### src/rtl/id_ex_stage_reg.sv
// ID/EX pipeline register with load-use hazard detection and flush/hold control.
// Ports: clk_i, rst_i (sync, active-high), hold_i, flush_i, id_*_i decoder/regfile inputs,
//   ex_*_o registered EX copies, ex_dst_o registered destination, stall_o combinational.
// Macro ID_EX_STATS_EN adds saturating bubble_cnt_o / flush_cnt_o statistics counters.
module id_ex_stage_reg #(
  parameter int DW    = 32,
  parameter int RW    = 5,
  parameter int CNT_W = 16
) (
  input  logic          clk_i,
  input  logic          rst_i,
  input  logic          hold_i,
  input  logic          flush_i,
  input  logic [3:0]    id_aluop_i,
  input  logic          id_alusrc_i,
  input  logic          id_regdst_i,
  input  logic          id_regwrite_i,
  input  logic          id_writemem_i,
  input  logic          id_readmem_i,
  input  logic          id_memtoreg_i,
  input  logic [1:0]    id_shift_i,
  input  logic          id_branch_i,
  input  logic [DW-1:0] id_rs_data_i,
  input  logic [DW-1:0] id_rt_data_i,
  input  logic [DW-1:0] id_imm_i,
  input  logic [DW-1:0] id_pc_plus4_i,
  input  logic [RW-1:0] id_rs_i,
  input  logic [RW-1:0] id_rt_i,
  input  logic [RW-1:0] id_rd_i,
  input  logic [RW-1:0] id_shamt_i,
  output logic [3:0]    ex_aluop_o,
  output logic          ex_alusrc_o,
  output logic          ex_regdst_o,
  output logic          ex_regwrite_o,
  output logic          ex_writemem_o,
  output logic          ex_readmem_o,
  output logic          ex_memtoreg_o,
  output logic [1:0]    ex_shift_o,
  output logic [DW-1:0] ex_rs_data_o,
  output logic [DW-1:0] ex_rt_data_o,
  output logic [DW-1:0] ex_imm_o,
  output logic [DW-1:0] ex_pc_plus4_o,
  output logic [RW-1:0] ex_rs_o,
  output logic [RW-1:0] ex_rt_o,
  output logic [RW-1:0] ex_shamt_o,
  output logic [RW-1:0] ex_dst_o,
`ifdef ID_EX_STATS_EN
  output logic [CNT_W-1:0] bubble_cnt_o,
  output logic [CNT_W-1:0] flush_cnt_o,
`endif
  output logic          stall_o
);

  typedef struct packed {
    logic [3:0] aluop;
    logic       alusrc;
    logic       regdst;
    logic       regwrite;
    logic       writemem;
    logic       readmem;
    logic       memtoreg;
    logic [1:0] shift;
  } ctrl_t;

  typedef struct packed {
    logic [DW-1:0] rs_data;
    logic [DW-1:0] rt_data;
    logic [DW-1:0] imm;
    logic [DW-1:0] pc_plus4;
    logic [RW-1:0] rs;
    logic [RW-1:0] rt;
    logic [RW-1:0] shamt;
  } data_t;

  ctrl_t         id_ctrl, ctrl_q, ctrl_d;
  data_t         id_data, data_q, data_d;
  logic [RW-1:0] id_dst, dst_q, dst_d;
  logic          uses_rs, uses_rt;
  logic          hit_rs, hit_rt;
  logic          stall;

  assign id_ctrl = '{
    aluop:    id_aluop_i,
    alusrc:   id_alusrc_i,
    regdst:   id_regdst_i,
    regwrite: id_regwrite_i,
    writemem: id_writemem_i,
    readmem:  id_readmem_i,
    memtoreg: id_memtoreg_i,
    shift:    id_shift_i
  };

  assign id_data = '{
    rs_data:  id_rs_data_i,
    rt_data:  id_rt_data_i,
    imm:      id_imm_i,
    pc_plus4: id_pc_plus4_i,
    rs:       id_rs_i,
    rt:       id_rt_i,
    shamt:    id_shamt_i
  };

  assign id_dst = id_regdst_i ? id_rd_i : id_rt_i;

  // Shift/LUI forms take no rs operand; immediate ALU ops
  // only read rt when it is store data or a branch compare.
  assign uses_rs = (id_shift_i == 2'b00);
  assign uses_rt = ~id_alusrc_i | id_writemem_i | id_branch_i;

  assign hit_rs = uses_rs & (dst_q == id_rs_i);
  assign hit_rt = uses_rt & (dst_q == id_rt_i);

  assign stall = ctrl_q.readmem & ctrl_q.regwrite &
                 (dst_q != '0) & ~flush_i &
                 (hit_rs | hit_rt);

  assign stall_o = stall;

  // Flush and bubble both zero control only; data is don't-care
  // there, so it is loaded to keep the data path mux-free.
  always_comb begin
    ctrl_d = ctrl_q;
    data_d = data_q;
    dst_d  = dst_q;
    if (flush_i) begin
      ctrl_d = '0;
      data_d = id_data;
      dst_d  = id_dst;
    end else if (hold_i) begin
      ctrl_d = ctrl_q;
    end else if (stall) begin
      ctrl_d = '0;
      data_d = id_data;
      dst_d  = id_dst;
    end else begin
      ctrl_d = id_ctrl;
      data_d = id_data;
      dst_d  = id_dst;
    end
  end

  always_ff @(posedge clk_i) begin
    if (rst_i) begin
      ctrl_q <= '0;
      data_q <= '0;
      dst_q  <= '0;
    end else begin
      ctrl_q <= ctrl_d;
      data_q <= data_d;
      dst_q  <= dst_d;
    end
  end

  assign ex_aluop_o    = ctrl_q.aluop;
  assign ex_alusrc_o   = ctrl_q.alusrc;
  assign ex_regdst_o   = ctrl_q.regdst;
  assign ex_regwrite_o = ctrl_q.regwrite;
  assign ex_writemem_o = ctrl_q.writemem;
  assign ex_readmem_o  = ctrl_q.readmem;
  assign ex_memtoreg_o = ctrl_q.memtoreg;
  assign ex_shift_o    = ctrl_q.shift;
  assign ex_rs_data_o  = data_q.rs_data;
  assign ex_rt_data_o  = data_q.rt_data;
  assign ex_imm_o      = data_q.imm;
  assign ex_pc_plus4_o = data_q.pc_plus4;
  assign ex_rs_o       = data_q.rs;
  assign ex_rt_o       = data_q.rt;
  assign ex_shamt_o    = data_q.shamt;
  assign ex_dst_o      = dst_q;

`ifdef ID_EX_STATS_EN
  localparam logic [CNT_W-1:0] ONE = {{(CNT_W-1){1'b0}}, 1'b1};

  logic [CNT_W-1:0] bcnt_q, bcnt_d;
  logic [CNT_W-1:0] fcnt_q, fcnt_d;

  always_comb begin
    bcnt_d = bcnt_q;
    fcnt_d = fcnt_q;
    if (stall && !hold_i && !flush_i && bcnt_q != '1)
      bcnt_d = bcnt_q + ONE;
    if (flush_i && fcnt_q != '1)
      fcnt_d = fcnt_q + ONE;
  end

  always_ff @(posedge clk_i) begin
    if (rst_i) begin
      bcnt_q <= '0;
      fcnt_q <= '0;
    end else begin
      bcnt_q <= bcnt_d;
      fcnt_q <= fcnt_d;
    end
  end

  assign bubble_cnt_o = bcnt_q;
  assign flush_cnt_o  = fcnt_q;
`endif

endmodule

### config.mk
export PLATFORM = ihp-sg13g2
export DESIGN_NAME = id_ex_stage_reg
export DESIGN_NICKNAME = d
export VERILOG_FILES = /design/src/rtl/id_ex_stage_reg.sv
export SDC_FILE = /design/constraint.sdc
export NUM_CORES = 1
export LEC_CHECK = 0
export BUFFER_PORTS_ARGS = -buffer_cell sg13g2_buf_2
export CAP_MARGIN = 10
export CORE_UTILIZATION = 53
export DETAILED_ROUTE_END_ITERATION = 10
export GPL_ROUTABILITY_DRIVEN = 0
export PLACE_DENSITY = 0.95
export SLEW_MARGIN = 25
export SYNTH_ARGS = -nofsm -noshare
export SYNTH_HDL_FRONTEND = slang
export SYNTH_SLANG_ARGS = --single-unit
export TNS_END_PERCENT = 1
### constraint.sdc
create_clock -name clk_i -period 2.7 [get_ports clk_i]
set_clock_uncertainty 0.15 [all_clocks]
set_input_delay 0.54 -clock clk_i [delete_from_list [all_inputs] [get_ports clk_i]]
set_output_delay 0.54 -clock clk_i [all_outputs]
set_load 0.1 [all_outputs]
==> results of run 1 <==
## per-stage QoR
stage	hold WS, ns	power (mW)
floorplan	0.390	4.10
global placement	0.129	4.34
detailed placement	0.134	4.36
CTS	0.142	6.92
global route	0.151	7.09
finish	0.142	6.92
## flip-flops by register name (all words and copies together), names as in the netlist
signal and count:
ex_shift_o 2, ex_regwrite_o 1, ex_writemem_o 1, ex_rs_o 5, ex_rt_o 5, ex_readmem_o 1
ex_pc_plus4_o 32, ex_imm_o 32, ex_dst_o 5, ex_rs_data_o 32, ex_aluop_o 4, ex_shamt_o 5
ex_regdst_o 1, ex_memtoreg_o 1, ex_rt_data_o 32, ex_alusrc_o 1
## cell usage in the layout, fill, tap and decap left out, types with 14 or more instances in the layout
| master | n |
|---|---|
| a21o_1 | 25 |
| inv_1 | 14 |
| buf_8 | 34 |
| buf_2 | 328 |
| buf_1 | 82 |
| a21oi_1 | 144 |
| buf_16 | 16 |
| dfrbpq_1 | 160 |
| nand2_1 | 286 |
| nor3_1 | 18 |
| tiehi | 160 |
## critical path, cell delays in order (launching register included)
cell	delay [ns]
dfrbpq_1	0.28
xor2_1	0.12
nor4_2	0.20
a22oi_1	0.23
nor2_1	0.13
buf_2	0.25
## cell type report
cell class | count | area, um^2
Fill cell | 898 | 4930
Inverter | 14 | 76.2
Clock buffer | 49 | 1500
Tie cell | 160 | 1160
Timing Repair Buffer | 411 | 3590
Multi-Input combinational cell | 520 | 4410
Sequential cell | 160 | 7840
## how the worst min path moves through the flow
| stage | endpoint | slack, ns | cells after the start |
|---|---|---|---|
| after CTS | ex_pc_plus4_o[8]$_SDFFE_PP0P_ | 0.14 | 2 |
| after floorplan | ex_rs_data_o[14]$_SDFFE_PP0P_ | 0.39 | 2 |
| after global placement | ex_imm_o[1]$_SDFFE_PP0P_ | 0.13 | 2 |
| after detailed placement | ex_imm_o[1]$_SDFFE_PP0P_ | 0.13 | 2 |
| final | ex_pc_plus4_o[9]$_SDFFE_PP0P_ | 0.14 | 2 |
| after global routing | ex_pc_plus4_o[9]$_SDFFE_PP0P_ | 0.15 | 2 |
## cells by family after synthesis
logic type,Yosys count
other,1
muxes,5
AOI/OAI and AO/OA,170
and+or+nand+nor,335
buffers and inverters,72
xor gates and xnor gates,10
DFF,160
## power by group through the flow
stage,registers [mW],logic [mW],clock network (mW)
final,3.42,0.945,2.55
after global routing,3.43,0.988,2.68
after CTS,3.42,0.935,2.56
after detailed placement,3.44,0.923,0
after global placement,3.43,0.910,0
after floorplan,3.91,0.192,0
## metal layers
metal   wire (um)  vias to the layer above  global-route usage
Metal5         60                        -            0.000580
Metal4       2430                        4             0.00831
Metal3      14800                      341               0.186
Metal2      20000                     3285               0.360
Metal1          -                     3537                   -
==> impl_metrics.py, run 1 <==
metrics = {
    "run_status": {
        "violations": "max-fanout violations",
        "status": "finished with violations",
    },
    "clock_network": {
        "clk_latency_ns": 0.37,
        "cts.clk_slew.worst_paths_ns": 0.03,
        "numCtsBuffers": 49,
        "root_buffer": "buf_8",
        "htreeDepth": 5,
        "cts_tree": "done",
        "cts_sinks": 160,
        "cts_buffer_depth": 3,
        "cts_setup_buffers": 0,
        "post_cts_resized": 0,
        "postCtsHoldBufs": 0,
    },
    "die": {
        "die_w_um": 191,
        "die_area_mm2": 0.0365,
        "start_util": 0.549,
        "ios": 326,
        "die_h_um": 191,
        "rows": 40,
        "n_tap_cell": 0,
        "core_mm2": 0.0235,
    },
    "place": {
        "placedInstanceArea_mm2": 0.0171,
        "dp_cells": 1265,
        "dp_hpwl_um": 28000,
        "port_buffers": 325,
        "pre_cts_slack_ns": 0.515,
    },
    "setup_path": {
        "crit_arrival_ns": 1.59,
        "r2r_cells": 5,
        "r2r_end": "ex_regwrite_o$_SDFFE_PP0N_",
        "cp.required_ns": 2.01,
        "critPathKind": "reg2out",
        "reg2reg_slack_ns": 1.24,
        "r2r_start": "ex_dst_o[1]$_SDFFE_PP0P_",
        "crit_fanout": 6,
        "startpoint": "ex_dst_o[1]$_SDFFE_PP0P_",
        "critPathLaunchType": "flip-flop",
        "crit_path_end_kind": "output pin",
        "endpoint": "stall_o",
    },
    "logic_synthesis": {
        "ys_warn_count": 1,
        "synth.avg_cell_area_um2": 17.2,
        "synth_top_area_cell": "dfrbpq_1",
        "syn-cell-area_mm2": 0.0129,
        "muxShareOfSynthArea": 0.00702,
        "synth_xor_area_frac": 0.0112,
        "synthTopCellsByArea": "dfrbpq_1 (61%), nand2_1 (16%), a21oi_1 (10%), buf_2 (2.7%), a21o_1 (2.5%)",
        "yosysUniqueCellTypes": 22,
        "yosysMostFrequentCell": "nand2_1",
        "synth-simple-area-share": 0.196,
        "synth.top_cell.area_share": 0.607,
        "ys_top_cells_by_count": "nand2_1 (286), dfrbpq_1 (160), a21oi_1 (144)",
        "synth_flop_cell": "dfrbpq_1",
        "synth_compound_area_frac": 0.127,
        "yosysSeqAreaShare": 0.607,
        "synth_comb_area_leader": "simple AND/OR/NAND/NOR gates",
        "syn_inst": 753,
        "synth.ff_latch_count": 160,
    },
    "pwr": {
        "switchingPower_mw": 1.58,
        "powerDensity_mw_per_mm2": 372,
        "p_leak_nw": 463,
        "pwr-share-comb": 0.137,
        "ir_drop_mv": 4.98,
        "swShare": 0.228,
        "pwr-share-clk": 0.369,
        "internal-power_mw": 5.34,
        "seqPwrFrac": 0.495,
    },
    "timing": {
        "drv_fanout": 1,
        "timing.final.ws_setup_ns": 0.424,
        "hold_viol_final": 0,
        "tightest_slew_ns": 0.264,
        "finalCriticalPeriod_ns": 2.28,
        "setup_viol_count_final": 0,
        "rsz0062_at_grt": "false",
        "fmax_mhz": 439,
        "slew_violations": 0,
        "fin_setup_tns_ns": 0,
        "relSlewSlack": 0.895,
        "finalCritPeriodShare": 0.843,
    },
    "finish": {
        "post_route_cells_drive_above_1_share": 0.290,
        "final_nets": 1481,
        "stdcell_count": 1314,
        "syn2layout_area_growth_pct": 43.8,
        "fin_area_mm2": 0.0186,
        "finish.utilization": 0.790,
        "insertedDiodeCount": 0,
    },
    "detailed_routing": {
        "final_antenna_net_count": 0,
        "vias": 7167,
        "wire_per_inst_um": 28.4,
        "vias_per_cell": 5.45,
        "drt-initial-drc-count": 609,
        "routed_wl_um": 37300,
        "remaining_drc_errors": 0,
        "first_pass_iters": 5,
    },
    "grt": {
        "overflow": 0,
        "grtUsageTotal": 0.134,
        "grt_antenna_before_repair": 0,
        "grt_pass1_wl_um": 54400,
        "grt_pass1_vias": 7176,
        "grt_start_max_net_pins": 17,
    },
    "min_path": {
        "worstHoldStart": "ex_pc_plus4_o[9]$_SDFFE_PP0P_",
        "min_path_type": "reg2reg",
    },
    "flow_run": {
        "maxCapViolCount": 0,
    },
}
(Power assumes the default switching activity.)
==> run 2, diff against run 1 <==
--- a/config.mk
+++ b/config.mk
@@ -7,10 +7,10 @@
 export LEC_CHECK = 0
 export BUFFER_PORTS_ARGS = -buffer_cell sg13g2_buf_2
 export CAP_MARGIN = 10
-export CORE_UTILIZATION = 53
+export CORE_UTILIZATION = 49
 export DETAILED_ROUTE_END_ITERATION = 10
 export GPL_ROUTABILITY_DRIVEN = 0
-export PLACE_DENSITY = 0.95
+export PLACE_DENSITY = 0.89
 export SLEW_MARGIN = 25
 export SYNTH_ARGS = -nofsm -noshare
 export SYNTH_HDL_FRONTEND = slang
==> constraint.sdc (replaced) <==
create_clock -name clk_i -period 2.3 [get_ports clk_i]
set_clock_uncertainty 0.15 [all_clocks]
set_input_delay 0.46 -clock clk_i [delete_from_list [all_inputs] [get_ports clk_i]]
set_output_delay 0.46 -clock clk_i [all_outputs]
set_load 0.1 [all_outputs]
==> impl_metrics.py, run 2 (synthesis gave the netlist of run 1 again) <==
metrics = {
    "pwr": {
        "internal-power_mw": 6.26,
        "swShare": 0.224,
        "pwr-share-comb": 0.136,
        "ir_drop_mv": 9.25,
        "seqPwrFrac": 0.497,
        "switchingPower_mw": 1.81,
        "p_leak_nw": 583,
        "powerDensity_mw_per_mm2": 435,
        "pwr-share-clk": 0.367,
        "total_power_mw": 8.07,
    },
    "timing": {
        "timing.final.ws_setup_ns": 0.174,
        "finalCriticalPeriod_ns": 2.13,
        "fin_setup_tns_ns": 0,
        "timing.hold.ws_ns": 0.122,
        "tightest_slew_ns": 0.278,
        "rsz0062_at_grt": "false",
        "slew_violations": 0,
        "hold_viol_final": 0,
        "setup_viol_count_final": 0,
        "fmax_mhz": 470,
        "finalCritPeriodShare": 0.924,
        "relSlewSlack": 0.889,
        "drv_fanout": 1,
    },
    "die": {
        "rows": 42,
        "ios": 326,
        "start_util": 0.503,
        "core_mm2": 0.0257,
        "die_h_um": 197,
        "n_tap_cell": 0,
        "die_w_um": 197,
        "die_area_mm2": 0.0390,
    },
    "detailed_routing": {
        "drt-initial-drc-count": 447,
        "wire_per_inst_um": 26.2,
        "metal4_length_um": 795,
        "vias": 6793,
        "final_antenna_net_count": 0,
        "routed_wl_um": 34400,
        "top_layer": "Metal5",
        "vias_per_cell": 5.17,
        "metal2_length_um": 19100,
        "remaining_drc_errors": 0,
        "first_pass_iters": 4,
        "metal3_wirelength_um": 14500,
    },
    "clock_network": {
        "post_cts_resized": 0,
        "cts_tree": "done",
        "cts_setup_buffers": 0,
        "cts_buffer_depth": 3,
        "htreeDepth": 5,
        "cts.clk_slew.worst_paths_ns": 0.03,
        "clk_latency_ns": 0.37,
        "root_buffer": "buf_8",
        "postCtsHoldBufs": 0,
        "numCtsBuffers": 49,
        "cts_sinks": 160,
    },
    "setup_path": {
        "critPathLaunchType": "flip-flop",
        "r2r_end": "ex_shift_o[1]$_SDFFE_PP0N_",
        "crit_arrival_ns": 1.52,
        "crit_slowest_cell": "dfrbpq_1",
        "crit_fanout": 6,
        "r2r_start": "ex_dst_o[3]$_SDFFE_PP0P_",
        "cp.required_ns": 1.69,
        "crit_path_end_kind": "output pin",
        "cp_slowest_stage_delay_ns": 0.27,
        "crit_path_cell_trace": "xor2_1 -> nor4_2 -> a22oi_1 -> nor2_1 -> buf_2",
        "reg2reg_slack_ns": 0.88,
        "r2r_cells": 5,
        "critPathKind": "reg2out",
    },
    "finish": {
        "insertedDiodeCount": 0,
        "final_nets": 1480,
        "post_route_cells_drive_above_1_share": 0.293,
        "syn2layout_area_growth_pct": 43.7,
        "layout_common_cells": "buf_2 (333), nand2_1 (286), dfrbpq_1 (160), tiehi (160), a21oi_1 (144)",
        "fillCellCount": 1143,
        "final_common_cell": "buf_2",
    },
    "grt": {
        "overflow": 0,
        "grt_start_max_net_pins": 17,
        "grt_pass1_wl_um": 51100,
        "grt_antenna_before_repair": 0,
        "grt_pass1_vias": 7109,
        "grtUsageTotal": 0.115,
    },
    "place": {
        "pre_cts_slack_ns": 0.310,
        "port_buffers": 325,
        "dp_hpwl_um": 28500,
    },
    "min_path": {
        "whs_endpoint": "ex_imm_o[12]$_SDFFE_PP0P_",
        "holdPathStages": 3,
        "min_path_type": "in2reg",
        "worstHoldStart": "id_imm_i[12]",
    },
    "run_status": {
        "status": "finished with violations",
        "violations": "max-fanout violations",
    },
    "flow_run": {
        "maxCapViolCount": 0,
    },
}
[run 2: how the worst max path moves through the flow]
stage                                   startpoint       to  slack, ns
after global routing      ex_dst_o[2]$_SDFFE_PP0P_  stall_o       0.08
final                     ex_dst_o[3]$_SDFFE_PP0P_  stall_o       0.17
after floorplan           ex_dst_o[1]$_SDFFE_PP0P_  stall_o       0.02
after detailed placement                id_rs_i[3]  stall_o       0.31
after global placement                  id_rs_i[3]  stall_o       0.31
after CTS                 ex_dst_o[3]$_SDFFE_PP0P_  stall_o       0.17
[run 2: power groups by stage]
stage | Clock (mW) | Sequential [mW] | Combinational, mW
finish | 2.96 | 4.01 | 1.10
global route | 3.11 | 4.02 | 1.15
CTS | 2.99 | 4.01 | 1.09
detailed placement | 0 | 4.04 | 1.09
global placement | 0 | 4.03 | 1.07
floorplan | 0 | 4.59 | 0.225
[run 2: area by class of cell]
type                            instances  area, um^2  share of cell area
Timing Repair Buffer                  410        3580               0.193
Multi-Input combinational cell        520        4410               0.237
Tie cell                              160        1160              0.0625
Inverter                               14        76.2             0.00410
Clock buffer                           49        1500              0.0810
Sequential cell                       160        7840               0.422
[run 2: per-layer routing]
metal,vias to the layer above,global-route usage
Metal2,3138,0.305
Metal5,-,0
Metal1,3539,-
Metal4,2,0
Metal3,114,0.171
[run 2: through the flow]
stage | util | instance area [um^2] | instances
floorplan | - | 14100 | 912
global placement | 0.664 | 17100 | 1264
detailed placement | 0.664 | 17100 | 1264
CTS | 0.723 | 18600 | 1313
global route | 0.723 | 18600 | 1313
finish | 0.723 | 18600 | 1313
[run 2: critical path: cells and delay by family, from the launching register on]
kind / cells / cell delay, ns
AOI/OAI and AO/OA: 1 / 0.23
xor gates and xnor gates: 1 / 0.12
buffers and inverters: 1 / 0.23
DFF: 1 / 0.27
and+or+nand+nor: 2 / 0.30
==> run 3, diff against run 2 <==
--- a/config.mk
+++ b/config.mk
@@ -7,10 +7,11 @@
 export LEC_CHECK = 0
 export BUFFER_PORTS_ARGS = -buffer_cell sg13g2_buf_2
 export CAP_MARGIN = 10
-export CORE_UTILIZATION = 49
+export CORE_UTILIZATION = 45
+export CTS_CLUSTER_DIAMETER = 80
 export DETAILED_ROUTE_END_ITERATION = 10
 export GPL_ROUTABILITY_DRIVEN = 0
-export PLACE_DENSITY = 0.89
+export PLACE_DENSITY = 0.83
 export SLEW_MARGIN = 25
 export SYNTH_ARGS = -nofsm -noshare
 export SYNTH_HDL_FRONTEND = slang
==> impl_metrics.py, run 3 (synthesis gave the netlist of run 1 again) <==
metrics = {
    "timing": {
        "fmax_mhz": 488,
        "tightest_slew_ns": 0.355,
        "relSlewSlack": 0.858,
        "drv_fanout": 1,
        "setup_viol_count_final": 0,
        "timing.hold.ws_ns": 0.114,
        "rsz0062_at_grt": "false",
        "finalCriticalPeriod_ns": 2.05,
        "hold_viol_final": 0,
        "slew_violations": 0,
        "finalCritPeriodShare": 0.890,
        "fin_setup_tns_ns": 0,
    },
    "grt": {
        "grt_pass1_wl_um": 49800,
        "grt_pass1_vias": 6986,
        "grt_start_max_net_pins": 17,
        "grtUsageTotal": 0.106,
        "overflow": 0,
        "grt_antenna_before_repair": 0,
    },
    "finish": {
        "layout_common_cells": "buf_2 (333), nand2_1 (286), dfrbpq_1 (160), tiehi (160), a21oi_1 (144)",
        "final_common_cell": "buf_2",
        "finish.utilization": 0.662,
        "stdcell_count": 1315,
        "syn2layout_area_growth_pct": 44.0,
        "insertedDiodeCount": 0,
        "final_nets": 1482,
        "post_route_cells_drive_above_1_share": 0.294,
    },
    "min_path": {
        "min_path_type": "in2reg",
        "worstHoldStart": "id_imm_i[25]",
    },
    "die": {
        "die_area_mm2": 0.0418,
        "rows": 44,
        "n_tap_cell": 0,
        "start_util": 0.460,
        "core_mm2": 0.0281,
        "die_w_um": 204,
        "ios": 326,
        "die_h_um": 204,
    },
    "clock_network": {
        "cts_tree": "done",
        "cts_sinks": 160,
        "post_cts_resized": 0,
        "numCtsBuffers": 49,
        "htreeDepth": 5,
        "root_buffer": "buf_8",
        "cts_buffer_depth": 3,
        "postCtsHoldBufs": 0,
        "cts.clk_slew.worst_paths_ns": 0.03,
        "cts_setup_buffers": 0,
        "clk_latency_ns": 0.37,
    },
    "setup_path": {
        "critPathLaunchType": "flip-flop",
        "critPathKind": "reg2out",
        "startpoint": "ex_dst_o[3]$_SDFFE_PP0P_",
        "crit_path_end_kind": "output pin",
        "r2r_start": "ex_dst_o[2]$_SDFFE_PP0P_",
        "cp.required_ns": 1.69,
        "crit_fanout": 5,
        "reg2reg_slack_ns": 0.88,
        "crit_arrival_ns": 1.44,
    },
    "place": {
        "dp_hpwl_um": 27900,
        "port_buffers": 325,
        "dp_cells": 1266,
    },
    "detailed_routing": {
        "first_pass_iters": 4,
        "vias": 6763,
        "remaining_drc_errors": 0,
        "routed_wl_um": 33700,
        "vias_per_cell": 5.14,
        "wire_per_inst_um": 25.7,
        "drt-initial-drc-count": 305,
        "final_antenna_net_count": 0,
    },
    "flow_run": {
        "maxCapViolCount": 0,
    },
    "pwr": {
        "powerDensity_mw_per_mm2": 434,
        "ir_drop_mv": 5.35,
        "p_leak_nw": 721,
    },
    "run_status": {
        "status": "finished with violations",
        "violations": "max-fanout violations",
    },
}
## run 3: cell types whose count changed in the layout (fill, tap and decap cells not counted)
cell / before / now
buf_4: 0 / 1
buf_8: 33 / 34
## run 3: cell type report
cell class / count / area [um^2]
clock buffer: 49 / 1500
fill: 1401 / 9490
inverter: 14 / 76.2
multi-input combinational: 520 / 4410
sequential: 160 / 7840
tie: 160 / 1160
timing repair buffer: 412 / 3620
## run 3: routing by layer
layer	up-vias	track usage	wire, um
Metal1	3548	-	-
Metal2	3109	0.270	18200
Metal5	-	0	0
Metal4	0	0.00128	701
Metal3	106	0.163	14800
## run 3: final timing paths
kind,cells past startpoint,endpoint
worst max-delay path,5,stall_o
worst min-delay path,3,ex_imm_o[25]$_SDFFE_PP0P_
worst max register to register,6,ex_writemem_o$_SDFFE_PP0N_
worst min register to register,2,ex_rt_data_o[1]$_SDFFE_PP0P_
## run 3: critical path, stage by stage (launching register included)
cell,delay (ns)
dfrbpq_1,0.26
xor2_1,0.12
nor4_2,0.18
a22oi_1,0.16
nor2_1,0.11
buf_2,0.24
## run 3: report_power, final
group,switching [mW],internal (mW)
combinational,0.840,0.254
clock,0.905,2.06
sequential,0.0600,3.95
## run 3: metrics by stage
step                instance area, um^2  setup slack, ns  power [mW]
floorplan                         14100           0.0224        4.81
global placement                  17100            0.390        5.11
detailed placement                17100            0.364        5.13
CTS                               18600            0.251        8.10
global route                      18600            0.126        8.29
finish                            18600            0.253        8.07
